File: config.mk
export PLATFORM = ihp-sg13g2
export DESIGN_NAME = pipe_hazard_ctrl
export DESIGN_NICKNAME = d
export VERILOG_FILES = /design/src/rtl/pipe_hazard_ctrl.sv
export SDC_FILE = /design/constraint.sdc
export NUM_CORES = 1
export LEC_CHECK = 0
export BUFFER_PORTS_ARGS = -buffer_cell sg13g2_buf_2
export CAP_MARGIN = 20
export CORE_AREA = 18 18 81 84
export CTS_CLUSTER_DIAMETER = 200
export DETAILED_ROUTE_END_ITERATION = 10
export DIE_AREA = 0 0 99 102
export PLACE_DENSITY = 0.64
export SETUP_SLACK_MARGIN = 0.02
export SLEW_MARGIN = 40
export SYNTH_ARGS = -nofsm -noshare
export SYNTH_HDL_FRONTEND = slang
export SYNTH_SLANG_ARGS = --single-unit
File: constraint.sdc
create_clock -name clk -period 1.5 [get_ports clk]
set_clock_uncertainty 0.1 [all_clocks]
set_input_delay 0.3 -clock clk [delete_from_list [all_inputs] [get_ports clk]]
set_output_delay 0.3 -clock clk [all_outputs]
set_load 0.01 [all_outputs]
File: src/rtl/pipe_hazard_ctrl.sv
// pipe_hazard_ctrl: hold/flush sequencing for PC, IF/ID and ID/EXE registers.
// Handles load-use, multi-cycle EXE ops and taken branches.
// Optional macro PIPE_STALL_CNT_EN builds the stall-cycle counter on stall_cnt.
// Ports:
//   in : clk, rst_n, id_rs1/id_rs2, id_use_rs1/id_use_rs2, ex_valid,
//        ex_rd, ex_is_load, ex_mc_start, br_taken
//   out: pc_en, ifid_en, ifid_flush, idexe_en, idexe_flush, mc_busy, stall_cnt
module pipe_hazard_ctrl #(
    parameter int RFW    = 5,
    parameter int MC_LAT = 4,
    parameter int CW     = 4
) (
    input  logic           clk,
    input  logic           rst_n,
    input  logic [RFW-1:0] id_rs1,
    input  logic [RFW-1:0] id_rs2,
    input  logic           id_use_rs1,
    input  logic           id_use_rs2,
    input  logic           ex_valid,
    input  logic [RFW-1:0] ex_rd,
    input  logic           ex_is_load,
    input  logic           ex_mc_start,
    input  logic           br_taken,
    output logic           pc_en,
    output logic           ifid_en,
    output logic           ifid_flush,
    output logic           idexe_en,
    output logic           idexe_flush,
    output logic           mc_busy,
    output logic [31:0]    stall_cnt
);

    typedef enum logic [1:0] {
        S_IDLE = 2'd0,
        S_BUSY = 2'd1,
        S_LAST = 2'd2
    } state_t;

    // BUSY counts down to zero, then one LAST cycle releases the pipe.
    localparam logic [CW-1:0] LP_CNT_INIT =
        CW'((MC_LAT >= 3) ? (MC_LAT - 3) : 0);

    state_t          r_state;
    state_t          w_state_nxt;
    logic [CW-1:0]   r_mc_cnt;
    logic [CW-1:0]   w_mc_cnt_nxt;
    logic            r_run;
    logic            w_lu;
    logic            w_rs1_hit;
    logic            w_rs2_hit;

    assign w_rs1_hit = id_use_rs1 && (id_rs1 == ex_rd);
    assign w_rs2_hit = id_use_rs2 && (id_rs2 == ex_rd);
    assign w_lu      = ex_valid && ex_is_load && (ex_rd != '0)
                    && (w_rs1_hit || w_rs2_hit);

    always_ff @(posedge clk or negedge rst_n) begin
        if (!rst_n) begin
            r_state  <= S_IDLE;
            r_mc_cnt <= '0;
            r_run    <= 1'b0;
        end else begin
            r_state  <= w_state_nxt;
            r_mc_cnt <= w_mc_cnt_nxt;
            r_run    <= 1'b1;
        end
    end

    always_comb begin
        w_state_nxt  = r_state;
        w_mc_cnt_nxt = r_mc_cnt;
        pc_en        = 1'b0;
        ifid_en      = 1'b0;
        ifid_flush   = 1'b1;
        idexe_en     = 1'b0;
        idexe_flush  = 1'b1;
        mc_busy      = 1'b0;
        if (!r_run) begin
            // Bubbles fill the pipe until the first edge after reset.
            w_state_nxt  = S_IDLE;
        end else begin
            ifid_flush  = 1'b0;
            idexe_flush = 1'b0;
            case (r_state)
                S_IDLE: begin
                    if (br_taken) begin
                        pc_en       = 1'b1;
                        ifid_en     = 1'b1;
                        ifid_flush  = 1'b1;
                        idexe_en    = 1'b1;
                        idexe_flush = 1'b1;
                    end else if (ex_valid && ex_mc_start) begin
                        mc_busy = 1'b1;
                        if (MC_LAT == 2) begin
                            w_state_nxt = S_LAST;
                        end else begin
                            w_state_nxt  = S_BUSY;
                            w_mc_cnt_nxt = LP_CNT_INIT;
                        end
                    end else if (w_lu) begin
                        idexe_en    = 1'b1;
                        idexe_flush = 1'b1;
                    end else begin
                        pc_en    = 1'b1;
                        ifid_en  = 1'b1;
                        idexe_en = 1'b1;
                    end
                end
                S_BUSY: begin
                    mc_busy = 1'b1;
                    if (r_mc_cnt == '0) begin
                        w_state_nxt = S_LAST;
                    end else begin
                        w_mc_cnt_nxt = r_mc_cnt - CW'(1);
                    end
                end
                S_LAST: begin
                    pc_en       = 1'b1;
                    ifid_en     = 1'b1;
                    idexe_en    = 1'b1;
                    w_state_nxt = S_IDLE;
                end
                default: begin
                    w_state_nxt = S_IDLE;
                end
            endcase
        end
    end

`ifdef PIPE_STALL_CNT_EN
    logic [31:0] r_stall_cnt;

    always_ff @(posedge clk or negedge rst_n) begin
        if (!rst_n) begin
            r_stall_cnt <= '0;
        end else if (r_run && !pc_en && (r_stall_cnt != 32'hFFFF_FFFF)) begin
            r_stall_cnt <= r_stall_cnt + 32'd1;
        end
    end

    assign stall_cnt = r_stall_cnt;
`else
    assign stall_cnt = 32'h0;
`endif

endmodule

# Yosys cells after proc, flatten, opt, wreduce, memory -nomap -nowiden

Cells that the tools add are included.

Flip-flop bits (word level): 7
Output and inout port bits: 38

Add/subtract/negate cells: 1
Equal/unequal tests: 10
Multiplexer cells: 30
Reductions and logical operators: 13

Operator list:

| operator              | count |
|---|---|
| $mux W1               | 18 |
| $mux W4               | 3 |
| $eq A5 B5 Y1          | 2 |
| $ne A3 B3 Y1 const B  | 3 |
| $mux W2               | 4 |
| $pmux W4 S2           | 1 |
| $logic_and A1 B1 Y1   | 6 |
| $ne A2 B2 Y1 const B  | 3 |
| $pmux W1 S2           | 3 |
| $reduce_and A5 Y1     | 1 |
| $reduce_bool A5 Y1    | 1 |
| $logic_not A4 Y1      | 1 |
| $pmux W2 S2           | 1 |
| $sub A4 B1 Y4 const B | 1 |
| $reduce_and A3 Y1     | 1 |
| $eq A2 B1 Y1 const B  | 1 |
| $eq A2 B2 Y1 const B  | 1 |
| $logic_not A2 Y1      | 1 |
| $reduce_bool A2 Y1    | 1 |
| $logic_or A1 B1 Y1    | 1 |

# Logic depth before layout (Yosys ltp)

Gate-level depths: netlist of the first run.

Depth in word-level cells: 9
Gate-level depth with buffers: 6

# Least setup slack after synthesis of the first run

No wires, ideal clock.

Kind: input port to output port
Start point: in ex_rd[2]
End point: out pc_en
Arrival time: 0.958 ns
Setup slack: 0.142 ns
Cell stages on the path: 6
Cell sequence: xor2_1 -> nor4_2 -> a22oi_1 -> nor3_1 -> o21ai_1 -> buf_1

Cells in the longest elaborated chain, start to end: 9
Elaborated cells between the ends (all ways): 13
Classes of those cells: eq/ne (2); mux (5); reduce/logical (6)

RTL lines:

| what                                   | RTL line | text |
|---|---|---|
| start, declared                        | 20       | `input logic [RFW-1:0] ex_rd,` |
| $eq A5 B5 Y1 (on tied branches)        | 52, 53   |  |
| $logic_and A1 B1 Y1 (on tied branches) | 52, 53   |  |
| $logic_or A1 B1 Y1                     | 55       | `&& (w_rs1_hit \|\| w_rs2_hit);` |
| $logic_and A1 B1 Y1 (*)                | 55       |  |
| $mux W1 (*) (3 in a row)               | n/a      |  |
| $pmux W1 S2 (*)                        | n/a      |  |
| $mux W1 (*)                            | n/a      |  |
| end, declared                          | 24       | `output logic pc_en,` |

Every way passes the cells marked *; elsewhere a longest branch is shown, timed or not.

# Worst setup path after layout of the first run

Start point: in ex_rd[1]
End point: out pc_en

Cells in the longest elaborated chain, start to end: 9
Elaborated cells between the ends (all ways): 13
Classes of those cells: eq/ne (2); mux (5); reduce/logical (6)

RTL lines:

| what                                   | RTL line | text |
|---|---|---|
| $eq A5 B5 Y1 (on tied branches)        | 52, 53   |  |
| $logic_and A1 B1 Y1 (on tied branches) | 52, 53   |  |
| $logic_or A1 B1 Y1                     | 55       |  |
| $logic_and A1 B1 Y1 (*)                | 55       |  |
| $mux W1 (*)                            | 100      | `end else if (w_lu) begin` |
| $mux W1 (*)                            | 92       | `end else if (ex_valid && ex_mc_start) begin` |
| $mux W1 (*)                            | 86       | `if (br_taken) begin` |
| $pmux W1 S2 (*)                        | 84       | `case (r_state)` |
| $mux W1 (*)                            | 78       | `if (!r_run) begin` |

Marked as above.

==> summary.txt, run 1 <==
Status
  • Status: finished clean

Floorplanning
  • Io pins: 61
  • Initial Util: 28.8%
  • Row count: 17
  • N_taps: 0
  • Die area: 0.0101 sq mm
  • Core footprint: 0.00401 sq mm
  • Die X: 99 um
  • DIE HEIGHT: 102 um

Setup path
  • WP data required: 1.10 ns
  • Critical Path Start Type: input port
  • Crit path buf inv count: 2
  • Worst path slowest cell: nor4_2
  • FF-to-FF Start: r_mc_cnt[0]
  • Slowest stage delay, CP: 0.16 ns
  • CP arrival: 1.04 ns
  • Crit-path cells: buf_16 -> xor2_1 -> nor4_2 -> a22oi_1 -> nor3_2 -> o21ai_1 -> buf_2
  • CP delay by family, top: simple AND/OR/NAND/NOR gates
  • Worst Setup SP: ex_rd[1]
  • CP endpoint kind: primary output
  • Crit-path max FO: 3
  • Crit Path Class: in2out

Detailed routing
  • Post-DRT Antenna Nets: 0
  • Sum of routed wire segments on Metal2: 1.79 mm
  • DR WL Metal4: 35 um
  • Initial DRC count: 33
  • Via density: 4.38
  • Uppermost routed layer: Metal4
  • Via count: 547
  • Post-Route WL: 2.79 mm
  • Pre-Repair DR Iteration Count: 2
  • WL/cell: 22.3 um
  • Metal3 wire length: 959 um
  • # DRC: 0

Clock tree
  • CTS sink cnt: 7
  • Clock root buffer: buf_2
  • TritonCTS clock tree: done
  • H-tree Lvls: 1
  • Deepest clock path buffer count: 2
  • Worst skew pair latency: 0.15 ns
  • CTS buffer count: 3
  • Post-CTS Hold Buffers: 0
  • Clock Pin Slew Worst Setup and Hold Paths: 0.05 ns

Worst hold path
  • Hold Crit Start: r_mc_cnt[3]
  • Worst hold-check path type: reg2reg

Place
  • Final HPWL DP: 2.48 mm
  • IO Port Bufs: 28
  • Placer congestion estimate: 0.462
  • Placed Cells: 121
  • Area after DPL: 0.00139 sq mm
  • Post-Place Worst Slack: 0.0263 ns

Synthesis
  • Syn Inst Count: 95
  • Cell variety after synth: 23
  • Register area share after synthesis: 29.7%
  • Syn avg cell area: 12.1 sq um
  • Synthesized area: 0.00115 sq mm
  • Synth Register Bits: 7
  • Ys Warns: 1

Cells and area
  • Layout Cells excl Fill: 125
  • Footprint of the multi-input gates: 543 sq um
  • Commonest non-fill, non-tap cell in the layout: tielo
  • Nets: 149
  • Design Area, Final: 0.00148 sq mm
  • Share of layout cells above drive strength 1: 28.8%
  • Fill cells: 268
  • P&R area growth vs syn: 28.6%
  • Most frequent cells in the layout: tielo (32), buf_2 (29), xor2_1 (8)
  • Register area: 343 sq um
  • Antenna diodes: 0

Timing
  • Setup_tns: 0 ns
  • Highest Clock Rate: 0.694 GHz
  • Min cycle time layout: 1.44 ns
  • Final worst slack: 0.0598 ns
  • Max-fanout violation count: 0
  • Hold Fails Final Rpt: 0
  • Fin. max-slew vios: 0
  • Period utilization: 96.0%
  • Final setup fails: 0
  • RSZ-0062 raised after global routing: true
  • Worst-margin pin slew: 0.177 ns
  • Slew margin rel.: 92.9%

Power
  • LEAKAGE: 164 nW
  • Total power: 0.542 mW
  • Pwr Density: 365 mW/mm^2
  • VDD IR max: 3.30 mV

GRT
  • Largest net degree at the start of global routing: 8
  • Number of global-route vias before repair: 536
  • Tot GR Track Use: 3.50%
  • Initial antenna violation count: 0
  • Grt ovf: 0
  • Global-route wire length before repair: 3.74 mm

Job
  • Max-cap violations: 0
## worst paths after layout
kind	end	slack, ns	cells after the start
max in group asynchronous	r_mc_cnt[2]	1.00	1
min reg2reg	r_mc_cnt[3]	0.19	1
min in group asynchronous	r_mc_cnt[0]	0.28	1
max reg2reg	r_mc_cnt[1]	0.48	5
min	r_mc_cnt[3]	0.19	1
max	pc_en	0.06	7
## through the flow
stage               util [%]  hold WS [ns]
floorplan                  -         0.154
global placement        34.8         0.163
detailed placement      34.8         0.177
CTS                     35.6         0.192
global route            37.0         0.206
finish                  37.0         0.192
## worst register-to-register path, stage delays in order (launching register included)
cell and delay, ns:
dfrbpq_1 0.21, nor3_1 0.16, a21oi_1 0.16, nor2_2 0.10, a21oi_1 0.05, o21ai_1 0.10
## cells in the mapped netlist (all sizes together)
cell	number	area share, %
xnor2	2	2.5
o21ai	5	3.9
nor4	3	4.7
dfrbpq	7	30
nor2b	2	1.6
a22oi	1	0.94
nor3	4	3.8
tiehi	1	0.63
xor2	8	10
nand2	3	1.9
tielo	1	0.63
a21oi	4	3.1
inv	4	1.9
nor2	5	3.5
buf	33	21
and2	4	3.1
nand3	1	0.79
nand2b	2	1.6
or2	2	1.6
nand3b	3	3.3
## sequential cells by signal (all words and copies together), names as in the netlist
name      flops
r_run         1
r_mc_cnt      4
r_state       2
## final cells by class
cell class	count	share of cell area, %
timing repair buffer	28	20.5
clock inverter	1	0.367
clock buffer	3	1.83
inverter	4	1.47
sequential	7	23.1
multi-input combinational	49	36.6
tie	33	16.1
## per-layer routing
layer | track usage, % | up-vias
Metal5 | 0 | -
Metal4 | 0 | 0
Metal3 | 4.38 | 6
Metal2 | 10.2 | 236
Metal1 | - | 305
## power breakdown
part,internal (mW),switching (mW)
Combinational,0.0614,0.0726
Clock,0.0415,0.0454
Sequential,0.300,0.0206
## kinds of logic (layout without fill, tap and decap cells)
| kind of cell | Yosys count | after routing | share of synthesized area, % |
|---|---|---|---|
| other | 2 | 33 | 1.26 |
| buffers and inverters | 37 | 36 | 22.6 |
| AND/OR/NAND/NOR | 29 | 29 | 25.8 |
| flip-flops | 7 | 7 | 29.7 |
| XOR/XNOR | 10 | 10 | 12.6 |
| AO/OA/AOI/OAI | 10 | 10 | 8.02 |
## what timing repair did
item | 4_1_cts | 5_1_grt
setup buffers | 0 | 0
setup endpoints to repair | 0 | 3
resized for setup | 0 | 4
Note: power is estimated with default switching activity, not from simulation.
==> inputs of run 2 (changes only) <==
--- a/config.mk
+++ b/config.mk
@@ -5,13 +5,14 @@
 export SDC_FILE = /design/constraint.sdc
 export NUM_CORES = 1
 export LEC_CHECK = 0
+export ABC_AREA = 1
 export BUFFER_PORTS_ARGS = -buffer_cell sg13g2_buf_2
 export CAP_MARGIN = 20
 export CORE_AREA = 18 18 81 84
 export CTS_CLUSTER_DIAMETER = 200
 export DETAILED_ROUTE_END_ITERATION = 10
 export DIE_AREA = 0 0 99 102
-export PLACE_DENSITY = 0.64
+export PLACE_DENSITY = 0.67
 export SETUP_SLACK_MARGIN = 0.02
 export SLEW_MARGIN = 40
 export SYNTH_ARGS = -nofsm -noshare
==> run 2 against run 1 <==
Net effect: via count up 17%; critical endpoint is now idexe_flush; non-clock buffer count unchanged; first-iteration DRC count down 21%; global-route usage up 0.37 points; clock power down 1%; synthesized cell count up 28%; sequential power up 4%; power up 7.7%; fmax up 4.0%; final area up 2.0%; register-to-register slack worse by 0.06 ns; core utilization up 0.72 points.
==> summary.txt, run 2 <==
Status
  • Status: finished clean

Floorplanning
  • Core footprint: 0.00401 sq mm
  • Die area: 0.0101 sq mm
  • DIE HEIGHT: 102 um
  • Initial Util: 31.0%
  • Io pins: 61
  • Row count: 17
  • Die X: 99 um
  • N_taps: 0

Power
  • Clock power share: 14.7%
  • Pwr Density: 386 mW/mm^2
  • LEAKAGE: 158 nW
  • Total power: 0.583 mW
  • Part of the power in registers: 56.9%
  • Switch share: 27.5%
  • Psw: 0.160 mW
  • VDD IR max: 3.41 mV
  • Pint: 0.423 mW
  • Logic pwr share: 28.4%

Timing
  • RSZ-0062 raised after global routing: false
  • Fin. max-slew vios: 0
  • Setup_tns: 0 ns
  • Hold Fails Final Rpt: 0
  • Final setup fails: 0
  • Min cycle time layout: 1.38 ns
  • Max-fanout violation count: 0
  • Highest Clock Rate: 0.722 GHz
  • Slew margin rel.: 91.9%
  • Worst-margin pin slew: 0.204 ns
  • Period utilization: 92.3%

Detailed routing
  • Sum of routed wire segments on Metal2: 1.66 mm
  • # DRC: 0
  • Metal3 wire length: 1.18 mm
  • DR WL Metal4: 33 um
  • Post-DRT Antenna Nets: 0
  • Pre-Repair DR Iteration Count: 4
  • Initial DRC count: 26
  • Via density: 4.20
  • Post-Route WL: 2.88 mm
  • WL/cell: 19.0 um
  • Via count: 638

Setup path
  • Crit-path max FO: 4
  • FF-to-FF Start: r_mc_cnt[0]
  • Worst R2R Setup Slack: 0.42 ns
  • Worst R2R End: r_mc_cnt[1]
  • Worst reg2reg path depth: 7
  • WP data required: 1.10 ns
  • Critical Path Start Type: input port
  • Crit Path Class: in2out
  • CP endpoint kind: primary output
  • CP arrival: 0.98 ns

GRT
  • Grt ovf: 0
  • Global-route wire length before repair: 4.33 mm
  • Largest net degree at the start of global routing: 8
  • Tot GR Track Use: 3.87%
  • Initial antenna violation count: 0
  • Number of global-route vias before repair: 688

Clock tree
  • Deepest clock path buffer count: 2
  • TritonCTS clock tree: done
  • Post_cts resized: 0
  • CTS sink cnt: 7
  • CTS buffer count: 3
  • H-tree Lvls: 1
  • Worst skew pair latency: 0.15 ns
  • Clock root buffer: buf_2
  • Clock Pin Slew Worst Setup and Hold Paths: 0.04 ns
  • Setup bufs post-CTS: 0
  • Post-CTS Hold Buffers: 0

Worst hold path
  • Hold depth: 2
  • Hold Crit Start: r_mc_cnt[2]
  • Worst hold-check path type: reg2reg
  • WHS Endpoint: r_mc_cnt[2]

Place
  • Final HPWL DP: 2.64 mm
  • Placer congestion estimate: 0.461
  • IO Port Bufs: 28

Synthesis
  • Synth Register Bits: 7
  • Synthesized area: 0.00124 sq mm
  • Top cells by count, synth: buf_1 (33), nand2_1 (24), inv_1 (15), nor2_1 (10), o21ai_1 (10)
  • Ys Warns: 1
  • Cell variety after synth: 18
  • Synth area leaders: dfrbpq_1 (28%), buf_1 (19%), nand2_1 (14%)
  • Syn Inst Count: 122
  • Main synth FF type: dfrbpq_1
  • Largest area contributor in the netlist: dfrbpq_1
  • Register area share after synthesis: 27.6%
  • Share of the synthesized area in the top cell type: 27.6%
  • Count leader, synth: buf_1
  • Syn avg cell area: 10.2 sq um

Cells and area
  • Commonest non-fill, non-tap cell in the layout: tielo
  • P&R area growth vs syn: 21.9%
  • Reg with most FFs: r_mc_cnt
  • Flip-flop count of the largest register after layout: 4
  • Nets: 176
  • Most frequent cells in the layout: tielo (32), buf_2 (31), nand2_1 (24)
  • Largest registers: r_mc_cnt: 4 flops, r_state: 2 flops, r_run: 1 flops
  • Share of layout cells above drive strength 1: 23.7%
  • Antenna diodes: 0
  • Final core occ: 37.7%

Job
  • Max-cap violations: 0
-- run 2: logic make-up (layout without fill, tap and decap cells) --
family | count (synthesis) | in the layout | share of synthesized area, %
simple gates | 48 | 48 | 31.3
other cells | 2 | 33 | 1.17
xor+xnor | 4 | 4 | 4.68
buf+inv | 49 | 48 | 26.5
flops | 7 | 7 | 27.6
compound gates | 12 | 12 | 8.77
-- run 2: power by group through the flow --
stage	registers, mW	clock network (mW)	logic (mW)
after floorplan	0.332	0	0.128
after global placement	0.335	0	0.156
after detailed placement	0.337	0	0.160
after CTS	0.333	0.0874	0.163
after global routing	0.337	0.0976	0.189
final	0.332	0.0858	0.165
-- run 2: cell type report --
type / count / area, sq um
Clock inverter: 1 / 5.44
Timing Repair Buffer: 28 / 254
Multi-Input combinational cell: 64 / 555
Fill cell: 279 / 2500
Clock buffer: 3 / 27.2
Sequential cell: 7 / 343
Inverter: 16 / 88.9
Tie cell: 33 / 240
-- run 2: how the worst max path moves through the flow --
stage | cells past startpoint | slack [ns] | from | endpoint
3_3_place_gp | 12 | 0.12 | ex_rd[0] | idexe_flush
2_1_floorplan | 6 | 0.26 | br_taken | pc_en
6_report | 12 | 0.12 | ex_rd[4] | idexe_flush
3_5_place_dp | 12 | 0.10 | ex_rd[4] | idexe_flush
4_1_cts | 12 | 0.1 | ex_rd[4] | idexe_flush
5_1_grt | 12 | 0.03 | ex_rd[4] | idexe_flush
-- run 2: routing by layer --
| layer | track usage [%] | vias up | part of all wire [%] |
|---|---|---|---|
| Metal1 | - | 370 | - |
| Metal4 | 0 | 0 | 1.1 |
| Metal2 | 10.7 | 259 | 58 |
| Metal5 | 0 | - | 0 |
| Metal3 | 5.31 | 9 | 41 |
-- run 2: critical path, cell delays in order --
cell	delay (ns)
buf_2	0.07
inv_1	0.04
nand2_1	0.04
nand2_1	0.06
nor2_1	0.07
nand3_1	0.08
nand2_1	0.04
nand2_1	0.06
nand2_1	0.04
nand2_1	0.04
nand2_1	0.04
buf_2	0.08
-- run 2: through the flow --
step	hold WS (ns)	cell area, sq um	instances	setup WS (ns)
2_1_floorplan	0.165	1470	153	0.264
3_3_place_gp	0.179	1480	148	0.121
3_5_place_dp	0.186	1480	148	0.101
4_1_cts	0.200	1510	152	0.0999
5_1_grt	0.234	1510	152	0.0292
6_report	0.196	1510	152	0.116
